[src/rtl/fetch_unit_if.sv]
// Instruction-memory request/response bus and IF/ID write port of the fetch stage.
interface fetch_unit_if;
  logic        imem_req;
  logic [31:0] imem_addr;
  logic        imem_rvalid;
  logic [31:0] imem_rdata;
  logic [63:0] ifid_data;
  logic        ifid_ce;

  // Fetch-unit side: drives the memory request and the IF/ID write port.
  modport master (
    output imem_req,
    output imem_addr,
    input  imem_rvalid,
    input  imem_rdata,
    output ifid_data,
    output ifid_ce
  );

  // Memory / IF/ID side.
  modport slave (
    input  imem_req,
    input  imem_addr,
    output imem_rvalid,
    output imem_rdata,
    input  ifid_data,
    input  ifid_ce
  );
endinterface

[src/rtl/fetch_unit.sv]
// Instruction-fetch stage: owns the PC, keeps one imem request outstanding and
// writes {pc, instr} into IF/ID. A stalled response is parked in hold_q; a
// redirect flushes IF/ID with a NOP and, if a response is still in flight,
// waits in DROP so the stale word is discarded.
//
//   state | meaning
//   ------+-----------------------------------------------------------
//   IDLE  | after reset, no request yet
//   FETCH | request for pc_q outstanding on imem
//   HOLD  | response captured in hold_q, waiting for stall to clear
//   DROP  | redirected while a response is in flight; discard it
module fetch_unit #(
  parameter logic [31:0] RESET_PC  = 32'h0000_0000,
  parameter logic [31:0] NOP_INSTR = 32'h0000_0013
) (
  input  logic         clk,
  input  logic         rst_n,
  input  logic         stall,
  input  logic         redirect_valid,
  input  logic [31:0]  redirect_pc,
  fetch_unit_if.master bus
);

  typedef enum logic [1:0] {
    IDLE  = 2'd0,
    FETCH = 2'd1,
    HOLD  = 2'd2,
    DROP  = 2'd3
  } state_t;

  state_t      state_q, state_d;
  logic [31:0] pc_q, pc_d;
  logic [31:0] hold_q, hold_d;
  logic [31:0] redirect_pc_aligned;
  logic [31:0] pc_inc;

  assign redirect_pc_aligned = {redirect_pc[31:2], 2'b00};
  assign pc_inc              = pc_q + 32'd4;  // wraps modulo 2^32

  // State, PC and held-instruction registers with synchronous reset.
  always_ff @(posedge clk) begin
    if (!rst_n) begin
      state_q <= IDLE;
      pc_q    <= RESET_PC;
      hold_q  <= NOP_INSTR;
    end else begin
      state_q <= state_d;
      pc_q    <= pc_d;
      hold_q  <= hold_d;
    end
  end

  // Next state, next PC and held-instruction capture; redirect beats stall.
  always_comb begin
    state_d = state_q;
    pc_d    = pc_q;
    hold_d  = hold_q;
    unique case (state_q)
      IDLE: state_d = FETCH;
      FETCH: begin
        if (redirect_valid) begin
          pc_d    = redirect_pc_aligned;
          state_d = bus.imem_rvalid ? FETCH : DROP;
        end else if (bus.imem_rvalid && !stall) begin
          pc_d = pc_inc;
        end else if (bus.imem_rvalid && stall) begin
          hold_d  = bus.imem_rdata;
          state_d = HOLD;
        end
      end
      HOLD: begin
        if (redirect_valid) begin
          pc_d    = redirect_pc_aligned;
          state_d = FETCH;
        end else if (!stall) begin
          pc_d    = pc_inc;
          state_d = FETCH;
        end
      end
      DROP: begin
        if (redirect_valid) pc_d = redirect_pc_aligned;
        if (bus.imem_rvalid) state_d = FETCH;
      end
      default: state_d = IDLE;
    endcase
  end

  // Memory request and IF/ID write port; quiet while reset is asserted.
  always_comb begin
    bus.imem_req  = 1'b0;
    bus.imem_addr = pc_q;
    bus.ifid_ce   = 1'b0;
    bus.ifid_data = {pc_q, NOP_INSTR};
    if (rst_n) begin
      unique case (state_q)
        IDLE: ;
        FETCH: begin
          bus.imem_req = 1'b1;
          if (redirect_valid) begin
            bus.ifid_ce = 1'b1;
          end else if (bus.imem_rvalid && !stall) begin
            bus.ifid_ce   = 1'b1;
            bus.ifid_data = {pc_q, bus.imem_rdata};
          end
        end
        HOLD: begin
          if (redirect_valid) begin
            bus.ifid_ce = 1'b1;
          end else if (!stall) begin
            bus.ifid_ce   = 1'b1;
            bus.ifid_data = {pc_q, hold_q};
          end
        end
        DROP: begin
          if (redirect_valid) bus.ifid_ce = 1'b1;
        end
        default: ;
      endcase
    end
  end

endmodule

[src/flat_wrapper.sv]
// flat-port wrapper written by rule: the top's interface ports become plain ports
module fetch_unit_flat 
#(
  parameter logic [31:0] RESET_PC  = 32'h0000_0000,
  parameter logic [31:0] NOP_INSTR = 32'h0000_0013
)
  (clk, rst_n, stall, redirect_valid, redirect_pc, bus_imem_req, bus_imem_addr, bus_imem_rvalid, bus_imem_rdata, bus_ifid_data, bus_ifid_ce);
  fetch_unit_if bus_i ();
  input  logic clk;
  input  logic rst_n;
  input  logic stall;
  input  logic redirect_valid;
  input  logic [31:0] redirect_pc;
  output wire logic [$bits(bus_i.imem_req)-1:0] bus_imem_req;
  output wire logic [$bits(bus_i.imem_addr)-1:0] bus_imem_addr;
  input wire logic [$bits(bus_i.imem_rvalid)-1:0] bus_imem_rvalid;
  input wire logic [$bits(bus_i.imem_rdata)-1:0] bus_imem_rdata;
  output wire logic [$bits(bus_i.ifid_data)-1:0] bus_ifid_data;
  output wire logic [$bits(bus_i.ifid_ce)-1:0] bus_ifid_ce;
  assign bus_imem_req = bus_i.imem_req;
  assign bus_imem_addr = bus_i.imem_addr;
  assign bus_i.imem_rvalid = bus_imem_rvalid;
  assign bus_i.imem_rdata = bus_imem_rdata;
  assign bus_ifid_data = bus_i.ifid_data;
  assign bus_ifid_ce = bus_i.ifid_ce;
  fetch_unit #(.RESET_PC(RESET_PC), .NOP_INSTR(NOP_INSTR)) u_core (.clk(clk), .rst_n(rst_n), .stall(stall), .redirect_valid(redirect_valid), .redirect_pc(redirect_pc), .bus(bus_i));
endmodule
[config.mk]
export PLATFORM = asap7
export DESIGN_NAME = fetch_unit_flat
export DESIGN_NICKNAME = d
export VERILOG_FILES = /design/src/rtl/fetch_unit_if.sv /design/src/rtl/fetch_unit.sv /design/src/flat_wrapper.sv
export SDC_FILE = /design/constraint.sdc
export NUM_CORES = 1
export LEC_CHECK = 0
export ABC_AREA = 1
export BUFFER_PORTS_ARGS = -buffer_cell BUFx2_ASAP7_75t_R
export CORE_MARGIN = 1
export CORE_UTILIZATION = 48
export CORNER = WC
export CTS_CLUSTER_DIAMETER = 8
export DETAILED_ROUTE_END_ITERATION = 10
export HOLD_SLACK_MARGIN = 3.0
export PLACE_DENSITY = 0.86
export RECOVER_POWER = 25
export SLEW_MARGIN = 40
export SYNTH_ARGS = -nofsm -noshare
export SYNTH_HDL_FRONTEND = slang
export SYNTH_SLANG_ARGS = --single-unit
[constraint.sdc]
# times in ps, capacitances in fF
create_clock -name clk -period 360 [get_ports clk]
set_clock_uncertainty 15 [all_clocks]
set_input_delay 18 -clock clk [delete_from_list [all_inputs] [get_ports clk]]
set_output_delay 18 -clock clk [all_outputs]
set_load 2 [all_outputs]
==> flow_metrics.py, run 1 <==
metrics = {
    "status": {
        "outcome": "finished with violations",
        "failed_checks": "setup timing",
    },
    "global_routing": {
        "via_count_of_the_first_global_routing_pass": 7294,
        "grt_first_pass_wirelength_mm": 3.61,
        "pin_count_of_the_biggest_net_entering_global_routing": 64,
        "grt_use_total": 0.147,
        "grt-ovfl-total": 0,
    },
    "placement": {
        "detailedPlace.worstSlack_ps": -33.7,
        "buffer_ports.inserted": 160,
        "place_congestion": 0.573,
        "place_hpwl_mm": 1.30,
    },
    "clocking": {
        "clock_tree.root_cell": "BUFx4",
        "cts.sink_count": 64,
        "clk_transition_reported_paths_ps": 36,
        "number_of_buffers_on_the_longest_clock_path": 2,
        "clock_latency_ps": 98,
        "cts.htree.levels": 3,
        "tritoncts": "done",
        "cts_made_buffers": 9,
    },
    "drt": {
        "drtPass1Iterations": 4,
        "antenna_left": 0,
        "drt-total-wl_mm": 2.41,
        "drcViolationCount": 0,
        "drtIter0Drc": 90,
        "num_vias": 7450,
        "average_routed_wire_per_standard_cell_um": 2.22,
        "post_drt_via_cell_ratio": 6.85,
    },
    "pwr": {
        "power_per_cell_area_mw_per_mm2": 5080,
        "power.total_mw": 0.546,
        "vdd_ir_drop_max_mv": 2.79,
        "cellLeakagePower_nw": 1600,
    },
    "synth": {
        "cell_types_occupying_the_most_area_after_synthesis": "DFFHQNx1 (27%), OA21x2 (13%), NAND2x1 (9.9%), BUFx2 (8.8%), NOR2x1 (6.8%)",
        "ys_seq_area_frac": 0.272,
        "synth_largest_area_cell": "DFFHQNx1",
        "syn_inst": 626,
        "syn_avg_cell_area_um2": 0.110,
        "syn_area_um2": 68.6,
        "synth_top_area_share": 0.272,
        "ys_warn_count": 1,
        "synth-seq-cells": 64,
        "post_synth_num_cell_types": 29,
    },
    "floorplanning": {
        "fp.dieH_um": 14.0,
        "ios": 167,
        "die_area_um2": 195,
        "std_cell_rows": 43,
        "core_outline_area_um2": 138,
        "die_width_um": 14.0,
        "initial_core_util": 0.498,
    },
    "timing": {
        "worst-slew-pin-transition_ps": 143,
        "setup_violations": 95,
        "timing.final.hold_violations": 0,
        "fin_ws_ps": -106,
        "timing.hold.ws_ps": 9.39,
        "fmax_ghz": 2.15,
        "final_clock_period_utilization_by_the_worst_path": 1.29,
        "timing.setup.tns_ps": -6765,
        "slew-limit-headroom": 0.554,
        "post-route-min-period_ps": 466,
        "timing.final.max_slew_violations": 0,
        "grt_setup_unrepaired": "yes",
    },
    "worst_setup_path": {
        "crit_type": "reg -> out",
        "timing.critical_path.from_type": "flop",
        "cp_data_required_time_ps": 327,
        "timing.critical_path.fanout_max": 7,
        "crit_arrival_ps": 433,
        "endpoint_kind": "primary output",
    },
    "final_layout": {
        "post-route-util": 0.779,
        "num_antenna_cells": 0,
        "final_layout_size_suffix_gt1_frac": 0.625,
        "finish.net_count": 1065,
        "commonest_non_fill_non_tap_cell_in_the_layout": "BUFx2",
        "layout-area-overhead-vs-synth_pct": 56.5,
        "mostFrequentLayoutCells": "BUFx2 (334), OA21x2 (85), NAND2x1 (64), DFFHQNx1 (64), BUFx3 (63)",
    },
    "min_path": {
        "min_path_type": "in -> reg",
    },
    "flow_run": {
        "max_cap_violations": 0,
    },
}
## final cells by class
type                            count  area, µm²
Clock buffer                       10       1.36
Clock inverter                      6      0.787
Fill cell                         497       30.5
Inverter                           81       4.10
Multi-Input combinational cell    384       40.6
Sequential cell                    64       18.7
Tap cell                           86       2.51
Tie cell                            4      0.175
Timing Repair Buffer              451       39.1
Timing Repair inverter              1      0.146
## sequential cells by signal (all words and copies together), names as in the netlist
register,flops
u_core.hold_q,32
u_core.state_q,2
u_core.bus.imem_addr,30
## repair_timing
action / in CTS / in global routing
hold buffers: 165 / 0
setup endpoints to repair: 99 / 117
gates resized for setup: 161 / 45
hold endpoints to repair: 64 / 0
pin swaps: 58 / 33
gates cloned: 14 / 0
setup buffers: 27 / 9
## worst max-delay path, stage by stage (launching register included)
cell and delay (ps):
DFFHQNx1 96, INVx2 26, AND3x4 46, INVx4 14, NOR2x2 37, BUFx6f 42
AO32x1 41, BUFx3 33
## cell usage after synthesis, drive strengths merged
cell type	n
NOR3	2
BUF	96
OAI21	28
AO21	15
AND2	22
NAND3	1
OA22	2
XOR2	1
INV	81
OAI22	5
NAND2	80
AOI221	1
AND3	13
TIELO	1
OA211	1
AO32	31
AOI21	35
NOR2	55
AOI22	6
AND4	1
DFFHQN	64
OA21	85
## path summary, 6_finish.rpt
check                          from                      end  slack (ps)  depth (start not counted)
setup / recovery  u_core.state_q[0]        bus_ifid_data[23]        -106                          7
hold / removal       redirect_pc[3]  u_core.bus.imem_addr[3]           9                          6
setup reg to reg  u_core.state_q[1]  u_core.bus.imem_addr[9]         -83                         11
hold reg to reg    u_core.hold_q[4]         u_core.hold_q[4]          60                          1
## cell families (layout without fill, tap and decap cells)
kind of cell    count (synthesis)  after routing  synth area share
xor+xnor                        1              1           0.00234
simple gates                  174            174             0.229
flops                          64             64             0.272
buf+inv                       177            549             0.159
other cells                     1              4          0.000637
compound gates                209            209             0.338
## report_power, final
group | switching (mW) | internal [mW]
Sequential | 0.00966 | 0.181
Clock | 0.0745 | 0.0650
Combinational | 0.100 | 0.114
## per-layer routing
| metal | GRT usage | wire length [µm] |
|---|---|---|
| M5 | 0.0592 | 141 |
| M3 | 0.340 | 1300 |
| M2 | 0.264 | 681 |
| M6 | 0 | 0 |
| M4 | 0.0457 | 288 |
| M7 | 0 | 0 |
## through the flow
| stage | area [µm²] | instances |
|---|---|---|
| final | 107 | 1087 |
| after global routing | 107 | 1087 |
| after CTS | 106 | 1083 |
| after detailed placement | 83.2 | 861 |
| after global placement | 83.2 | 861 |
| after floorplan | 69.4 | 629 |
(Power assumes the default switching activity.)
==> run 2, diff against run 1 <==
==> constraint.sdc (replaced) <==
# times in ps, capacitances in fF
create_clock -name clk -period 360 [get_ports clk]
set_clock_uncertainty 15 [all_clocks]
set_input_delay 36 -clock clk [delete_from_list [all_inputs] [get_ports clk]]
set_output_delay 36 -clock clk [all_outputs]
set_load 2 [all_outputs]
==> flow_metrics.py, run 2 (synthesis results as in run 1) <==
metrics = {
    "status": {
        "outcome": "finished with violations",
        "failed_checks": "setup timing",
    },
    "floorplanning": {
        "core_outline_area_um2": 138,
        "ios": 167,
        "die_area_um2": 195,
        "initial_core_util": 0.498,
        "fp.dieH_um": 14.0,
        "std_cell_rows": 43,
        "die_width_um": 14.0,
    },
    "timing": {
        "timing.final.max_slew_violations": 0,
        "slew-limit-headroom": 0.714,
        "timing.final.hold_violations": 0,
        "fin_ws_ps": -115,
        "final_clock_period_utilization_by_the_worst_path": 1.32,
        "fmax_ghz": 2.11,
        "post-route-min-period_ps": 475,
        "grt_setup_unrepaired": "yes",
        "worst-slew-pin-transition_ps": 91.6,
        "setup_violations": 98,
    },
    "placement": {
        "place_congestion": 0.558,
        "place_hpwl_mm": 1.33,
        "buffer_ports.inserted": 160,
        "detailedPlace.worstSlack_ps": -46.4,
    },
    "clocking": {
        "cts_made_buffers": 9,
        "number_of_buffers_on_the_longest_clock_path": 2,
        "clock_latency_ps": 95,
        "cts.htree.levels": 3,
        "cts.sink_count": 64,
        "clock_tree.root_cell": "BUFx4",
        "clk_transition_reported_paths_ps": 35,
        "tritoncts": "done",
    },
    "final_layout": {
        "top_register": "u_core.hold_q",
        "fillCellCount": 518,
        "largest_register_ffs": 32,
        "finish.net_count": 1005,
        "commonest_non_fill_non_tap_cell_in_the_layout": "BUFx2",
        "mostFrequentLayoutCells": "BUFx2 (263), OA21x2 (85), BUFx3 (80)",
        "layout-area-overhead-vs-synth_pct": 48.7,
        "num_antenna_cells": 0,
        "final_layout_size_suffix_gt1_frac": 0.600,
    },
    "drt": {
        "post_drt_via_cell_ratio": 6.91,
        "drtIter0Drc": 127,
        "average_routed_wire_per_standard_cell_um": 2.17,
        "antenna_left": 0,
        "num_vias": 7095,
        "drtPass1Iterations": 4,
        "drt-total-wl_mm": 2.23,
        "drcViolationCount": 0,
    },
    "worst_setup_path": {
        "endpoint_kind": "primary output",
        "timing.critical_path.from_type": "flop",
        "cp_data_required_time_ps": 309,
        "timing.critical_path.fanout_max": 2,
        "crit_type": "reg -> out",
        "crit_arrival_ps": 424,
    },
    "flow_run": {
        "max_cap_violations": 0,
    },
    "pwr": {
        "power.total_mw": 0.539,
        "power_per_cell_area_mw_per_mm2": 5290,
        "vdd_ir_drop_max_mv": 3.13,
        "cellLeakagePower_nw": 1570,
    },
    "global_routing": {
        "pin_count_of_the_biggest_net_entering_global_routing": 43,
        "grt_first_pass_wirelength_mm": 3.29,
        "grt_use_total": 0.132,
        "grt-ovfl-total": 0,
        "via_count_of_the_first_global_routing_pass": 6711,
    },
    "min_path": {
        "min_path_type": "in -> reg",
    },
}
run 2: changes by cell type in the layout (fill, tap and decap cells not counted), sizes merged:
cell / previous run / this run
CKINVDC: 1 / 0
BUF: 461 / 404
INV: 87 / 85
run 2: routing by layer:
layer	routed length, µm	vias to the layer above	track usage
M6	0	0	0
M2	654	3682	0.260
M4	284	141	0.0431
M1	-	2624	-
M3	1160	648	0.290
M5	123	0	0.0469
M7	0	-	0
run 2: path summary, 6_finish.rpt:
path	from	endpoint	slack [ps]	cells after the start
hold / removal	redirect_pc[24]	u_core.bus.imem_addr[24]	10	5
setup reg to reg	u_core.state_q[1]	u_core.bus.imem_addr[25]	-68	10
setup / recovery	u_core.state_q[0]	bus_ifid_data[0]	-115	8
hold reg to reg	u_core.hold_q[0]	u_core.hold_q[0]	64	1
run 2: per-stage QoR:
stage               hold WS (ps)  cells  utilization  setup TNS, ps  instance area, µm²
finish                      9.86   1027        0.740          -6523                 102
global route                5.52   1027        0.740          -7424                 102
CTS                         4.71   1012        0.720          -5641                99.3
detailed placement          59.7    869        0.608          -2412                83.8
global placement            58.3    869        0.608          -1869                83.8
floorplan                   29.5    629            -          -2150                69.5
run 2: final cells by class:
type / count / area [µm²] / share of cell area
Clock buffer: 12 / 1.91 / 0.0187
Clock inverter: 4 / 0.350 / 0.00343
Inverter: 81 / 4.13 / 0.0404
Multi-Input combinational cell: 384 / 40.1 / 0.393
Sequential cell: 64 / 18.7 / 0.183
Tap cell: 86 / 2.51 / 0.0246
Tie cell: 4 / 0.175 / 0.00171
Timing Repair Buffer: 392 / 34.2 / 0.335
run 2: repair_timing:
item | in CTS | in global routing
resized for setup | 131 | 60
setup buffers | 18 | 17
hold buffers | 99 | 0
endpoints found under the setup margin | 117 | 125
pin swaps | 40 | 3
hold endpoints to repair | 63 | 0
gates cloned | 10 | 1
run 2: worst max-delay path: stages, from the launching register on:
cell	delay [ps]
DFFHQNx1	91
INVx2	23
BUFx6f	30
NOR2x2	17
BUFx3	27
AND3x1	42
AND3x1	44
AOI21x1	20
BUFx3	34
run 2: report_power, final:
group          internal [mW]  switching [mW]  total (mW)
clock                 0.0872          0.0695       0.157
combinational         0.0986          0.0920       0.192
sequential             0.181         0.00961       0.191
total                  0.367           0.171       0.539
==> run 3, diff against run 2 <==
--- a/config.mk
+++ b/config.mk
@@ -13,7 +13,7 @@
 export CTS_CLUSTER_DIAMETER = 8
 export DETAILED_ROUTE_END_ITERATION = 10
 export HOLD_SLACK_MARGIN = 3.0
-export PLACE_DENSITY = 0.86
+export PLACE_DENSITY = 0.79
 export RECOVER_POWER = 25
 export SLEW_MARGIN = 40
 export SYNTH_ARGS = -nofsm -noshare
==> flow_metrics.py, run 3 (synthesis results as in run 1) <==
metrics = {
    "worst_setup_path": {
        "r2r_slack_ps": -84,
        "crit_type": "reg -> out",
        "timing.critical_path.max_delay_family": "buffers and inverters",
        "cp_data_required_time_ps": 309,
        "critical_path.max_stage_delay_ps": 102,
        "crit_arrival_ps": 424,
        "timing.critical_path.fanout_max": 3,
        "crit_path_top_delay_cell": "DFFHQNx1",
        "crit_buf_inv": 3,
        "critical_path.cell_chain": "BUFx3 -> NOR2x2 -> BUFx3 -> AND3x1 -> AND3x1 -> AOI21x1 -> BUFx3",
        "endpoint_kind": "primary output",
        "timing.critical_path.from_type": "flop",
        "worst_path_most_repeated_cell": "BUFx3",
    },
    "drt": {
        "drtIter0Drc": 120,
        "average_routed_wire_per_standard_cell_um": 2.01,
        "m3_length_mm": 1.00,
        "wl_m4_um": 261,
        "drcViolationCount": 0,
        "post_drt_via_cell_ratio": 6.70,
        "drt-total-wl_mm": 2.06,
        "antenna_left": 0,
        "wl_m2_um": 670,
        "num_vias": 6872,
        "highest_metal_used": "M5",
        "drtPass1Iterations": 4,
    },
    "clocking": {
        "number_of_buffers_on_the_longest_clock_path": 2,
        "cts_made_buffers": 9,
        "clock_tree.root_cell": "BUFx4",
        "cts.sink_count": 64,
        "tritoncts": "done",
        "cts.htree.levels": 3,
        "clock_latency_ps": 94,
        "clk_transition_reported_paths_ps": 33,
    },
    "final_layout": {
        "final_layout_size_suffix_gt1_frac": 0.596,
        "mostFrequentLayoutCells": "BUFx2 (273), OA21x2 (85), NAND2x1 (72)",
        "layout-area-overhead-vs-synth_pct": 47.2,
        "finalNonFillerCells": 1025,
        "fillCellCount": 599,
        "post-route-util": 0.732,
        "top_register": "u_core.hold_q",
        "fin_area_um2": 101,
        "commonest_non_fill_non_tap_cell_in_the_layout": "BUFx2",
        "finish.net_count": 1003,
        "num_antenna_cells": 0,
        "largest_register_ffs": 32,
    },
    "floorplanning": {
        "initial_core_util": 0.498,
        "core_outline_area_um2": 138,
        "fp.dieH_um": 14.0,
        "std_cell_rows": 43,
        "ios": 167,
        "die_width_um": 14.0,
        "die_area_um2": 195,
    },
    "placement": {
        "place_hpwl_mm": 1.34,
        "place_congestion": 0.574,
        "buffer_ports.inserted": 160,
        "detailedPlace.worstSlack_ps": -34.2,
        "placed_cells_incl_taps": 872,
        "placedInstanceArea_um2": 84.2,
    },
    "timing": {
        "timing.final.hold_violations": 0,
        "fin_ws_ps": -115,
        "final_clock_period_utilization_by_the_worst_path": 1.32,
        "slew-limit-headroom": 0.722,
        "setup_violations": 96,
        "post-route-min-period_ps": 475,
        "timing.final.max_slew_violations": 0,
        "worst-slew-pin-transition_ps": 89.0,
        "fmax_ghz": 2.11,
        "grt_setup_unrepaired": "yes",
    },
    "pwr": {
        "power.total_mw": 0.524,
        "cellLeakagePower_nw": 1530,
        "vdd_ir_drop_max_mv": 2.91,
        "power_per_cell_area_mw_per_mm2": 5180,
    },
    "status": {
        "failed_checks": "setup timing",
        "outcome": "finished with violations",
    },
    "global_routing": {
        "grt_first_pass_wirelength_mm": 3.12,
        "via_count_of_the_first_global_routing_pass": 6643,
        "grt_use_total": 0.125,
        "pin_count_of_the_biggest_net_entering_global_routing": 46,
        "grt-ovfl-total": 0,
    },
    "min_path": {
        "min_path_type": "in -> reg",
    },
    "flow_run": {
        "max_cap_violations": 0,
    },
}
run 3: final timing paths:
| path | cells past startpoint | startpoint | end |
|---|---|---|---|
| setup / recovery | 7 | u_core.state_q[1] | bus_ifid_data[0] |
| hold / removal | 4 | rst_n | u_core.bus.imem_addr[10] |
| setup reg to reg | 10 | u_core.state_q[0] | u_core.bus.imem_addr[14] |
| hold reg to reg | 1 | u_core.hold_q[0] | u_core.hold_q[0] |
run 3: layout make-up:
class,instances,area (µm²),area share
Tie cell,4,0.175,0.00173
Sequential cell,64,18.7,0.185
Tap cell,86,2.51,0.0248
Inverter,81,4.18,0.0414
Clock inverter,3,0.219,0.00217
Clock buffer,13,1.84,0.0182
Timing Repair Buffer,390,33.4,0.330
Multi-Input combinational cell,384,40.1,0.397
run 3: stage by stage:
step | setup TNS [ps] | hold slack [ps]
5_1_grt | -7783 | 5.39
3_3_place_gp | -1905 | 59.6
2_1_floorplan | -2150 | 29.5
6_report | -6936 | 10.3
3_5_place_dp | -2495 | 59.4
4_1_cts | -5512 | 5.20
run 3: report_power, final:
| group | internal (mW) | switching [mW] |
|---|---|---|
| registers | 0.181 | 0.00948 |
| clock network | 0.0797 | 0.0632 |
| logic | 0.0984 | 0.0900 |
run 3: layer usage:
layer  global-route usage  up-vias
M1                      -     2620
M2                  0.257     3551
M3                  0.253      572
M4                 0.0433      129
M5                 0.0541        0
M6                      0        0
M7                      0        -
run 3: worst register-to-register path, stage delays in order, from the launching register on:
cell and delay, ps:
DFFHQNx1 94, BUFx2 49, BUFx2 34, NOR2x1 29, NOR2x2 33, BUFx6f 42, NAND2x2 26, BUFx6f 29
OA22x2 33, OAI21x1 17, AOI21x1 22
run 3: repair_timing:
| action | in CTS | in global routing |
|---|---|---|
| hold buffers | 99 | 0 |
| pin swaps | 29 | 31 |
| resized for setup | 116 | 61 |
| setup buffers | 16 | 16 |
| endpoints found under the hold margin | 63 | 0 |
| gates cloned | 8 | 1 |
| setup endpoints to repair | 114 | 122 |
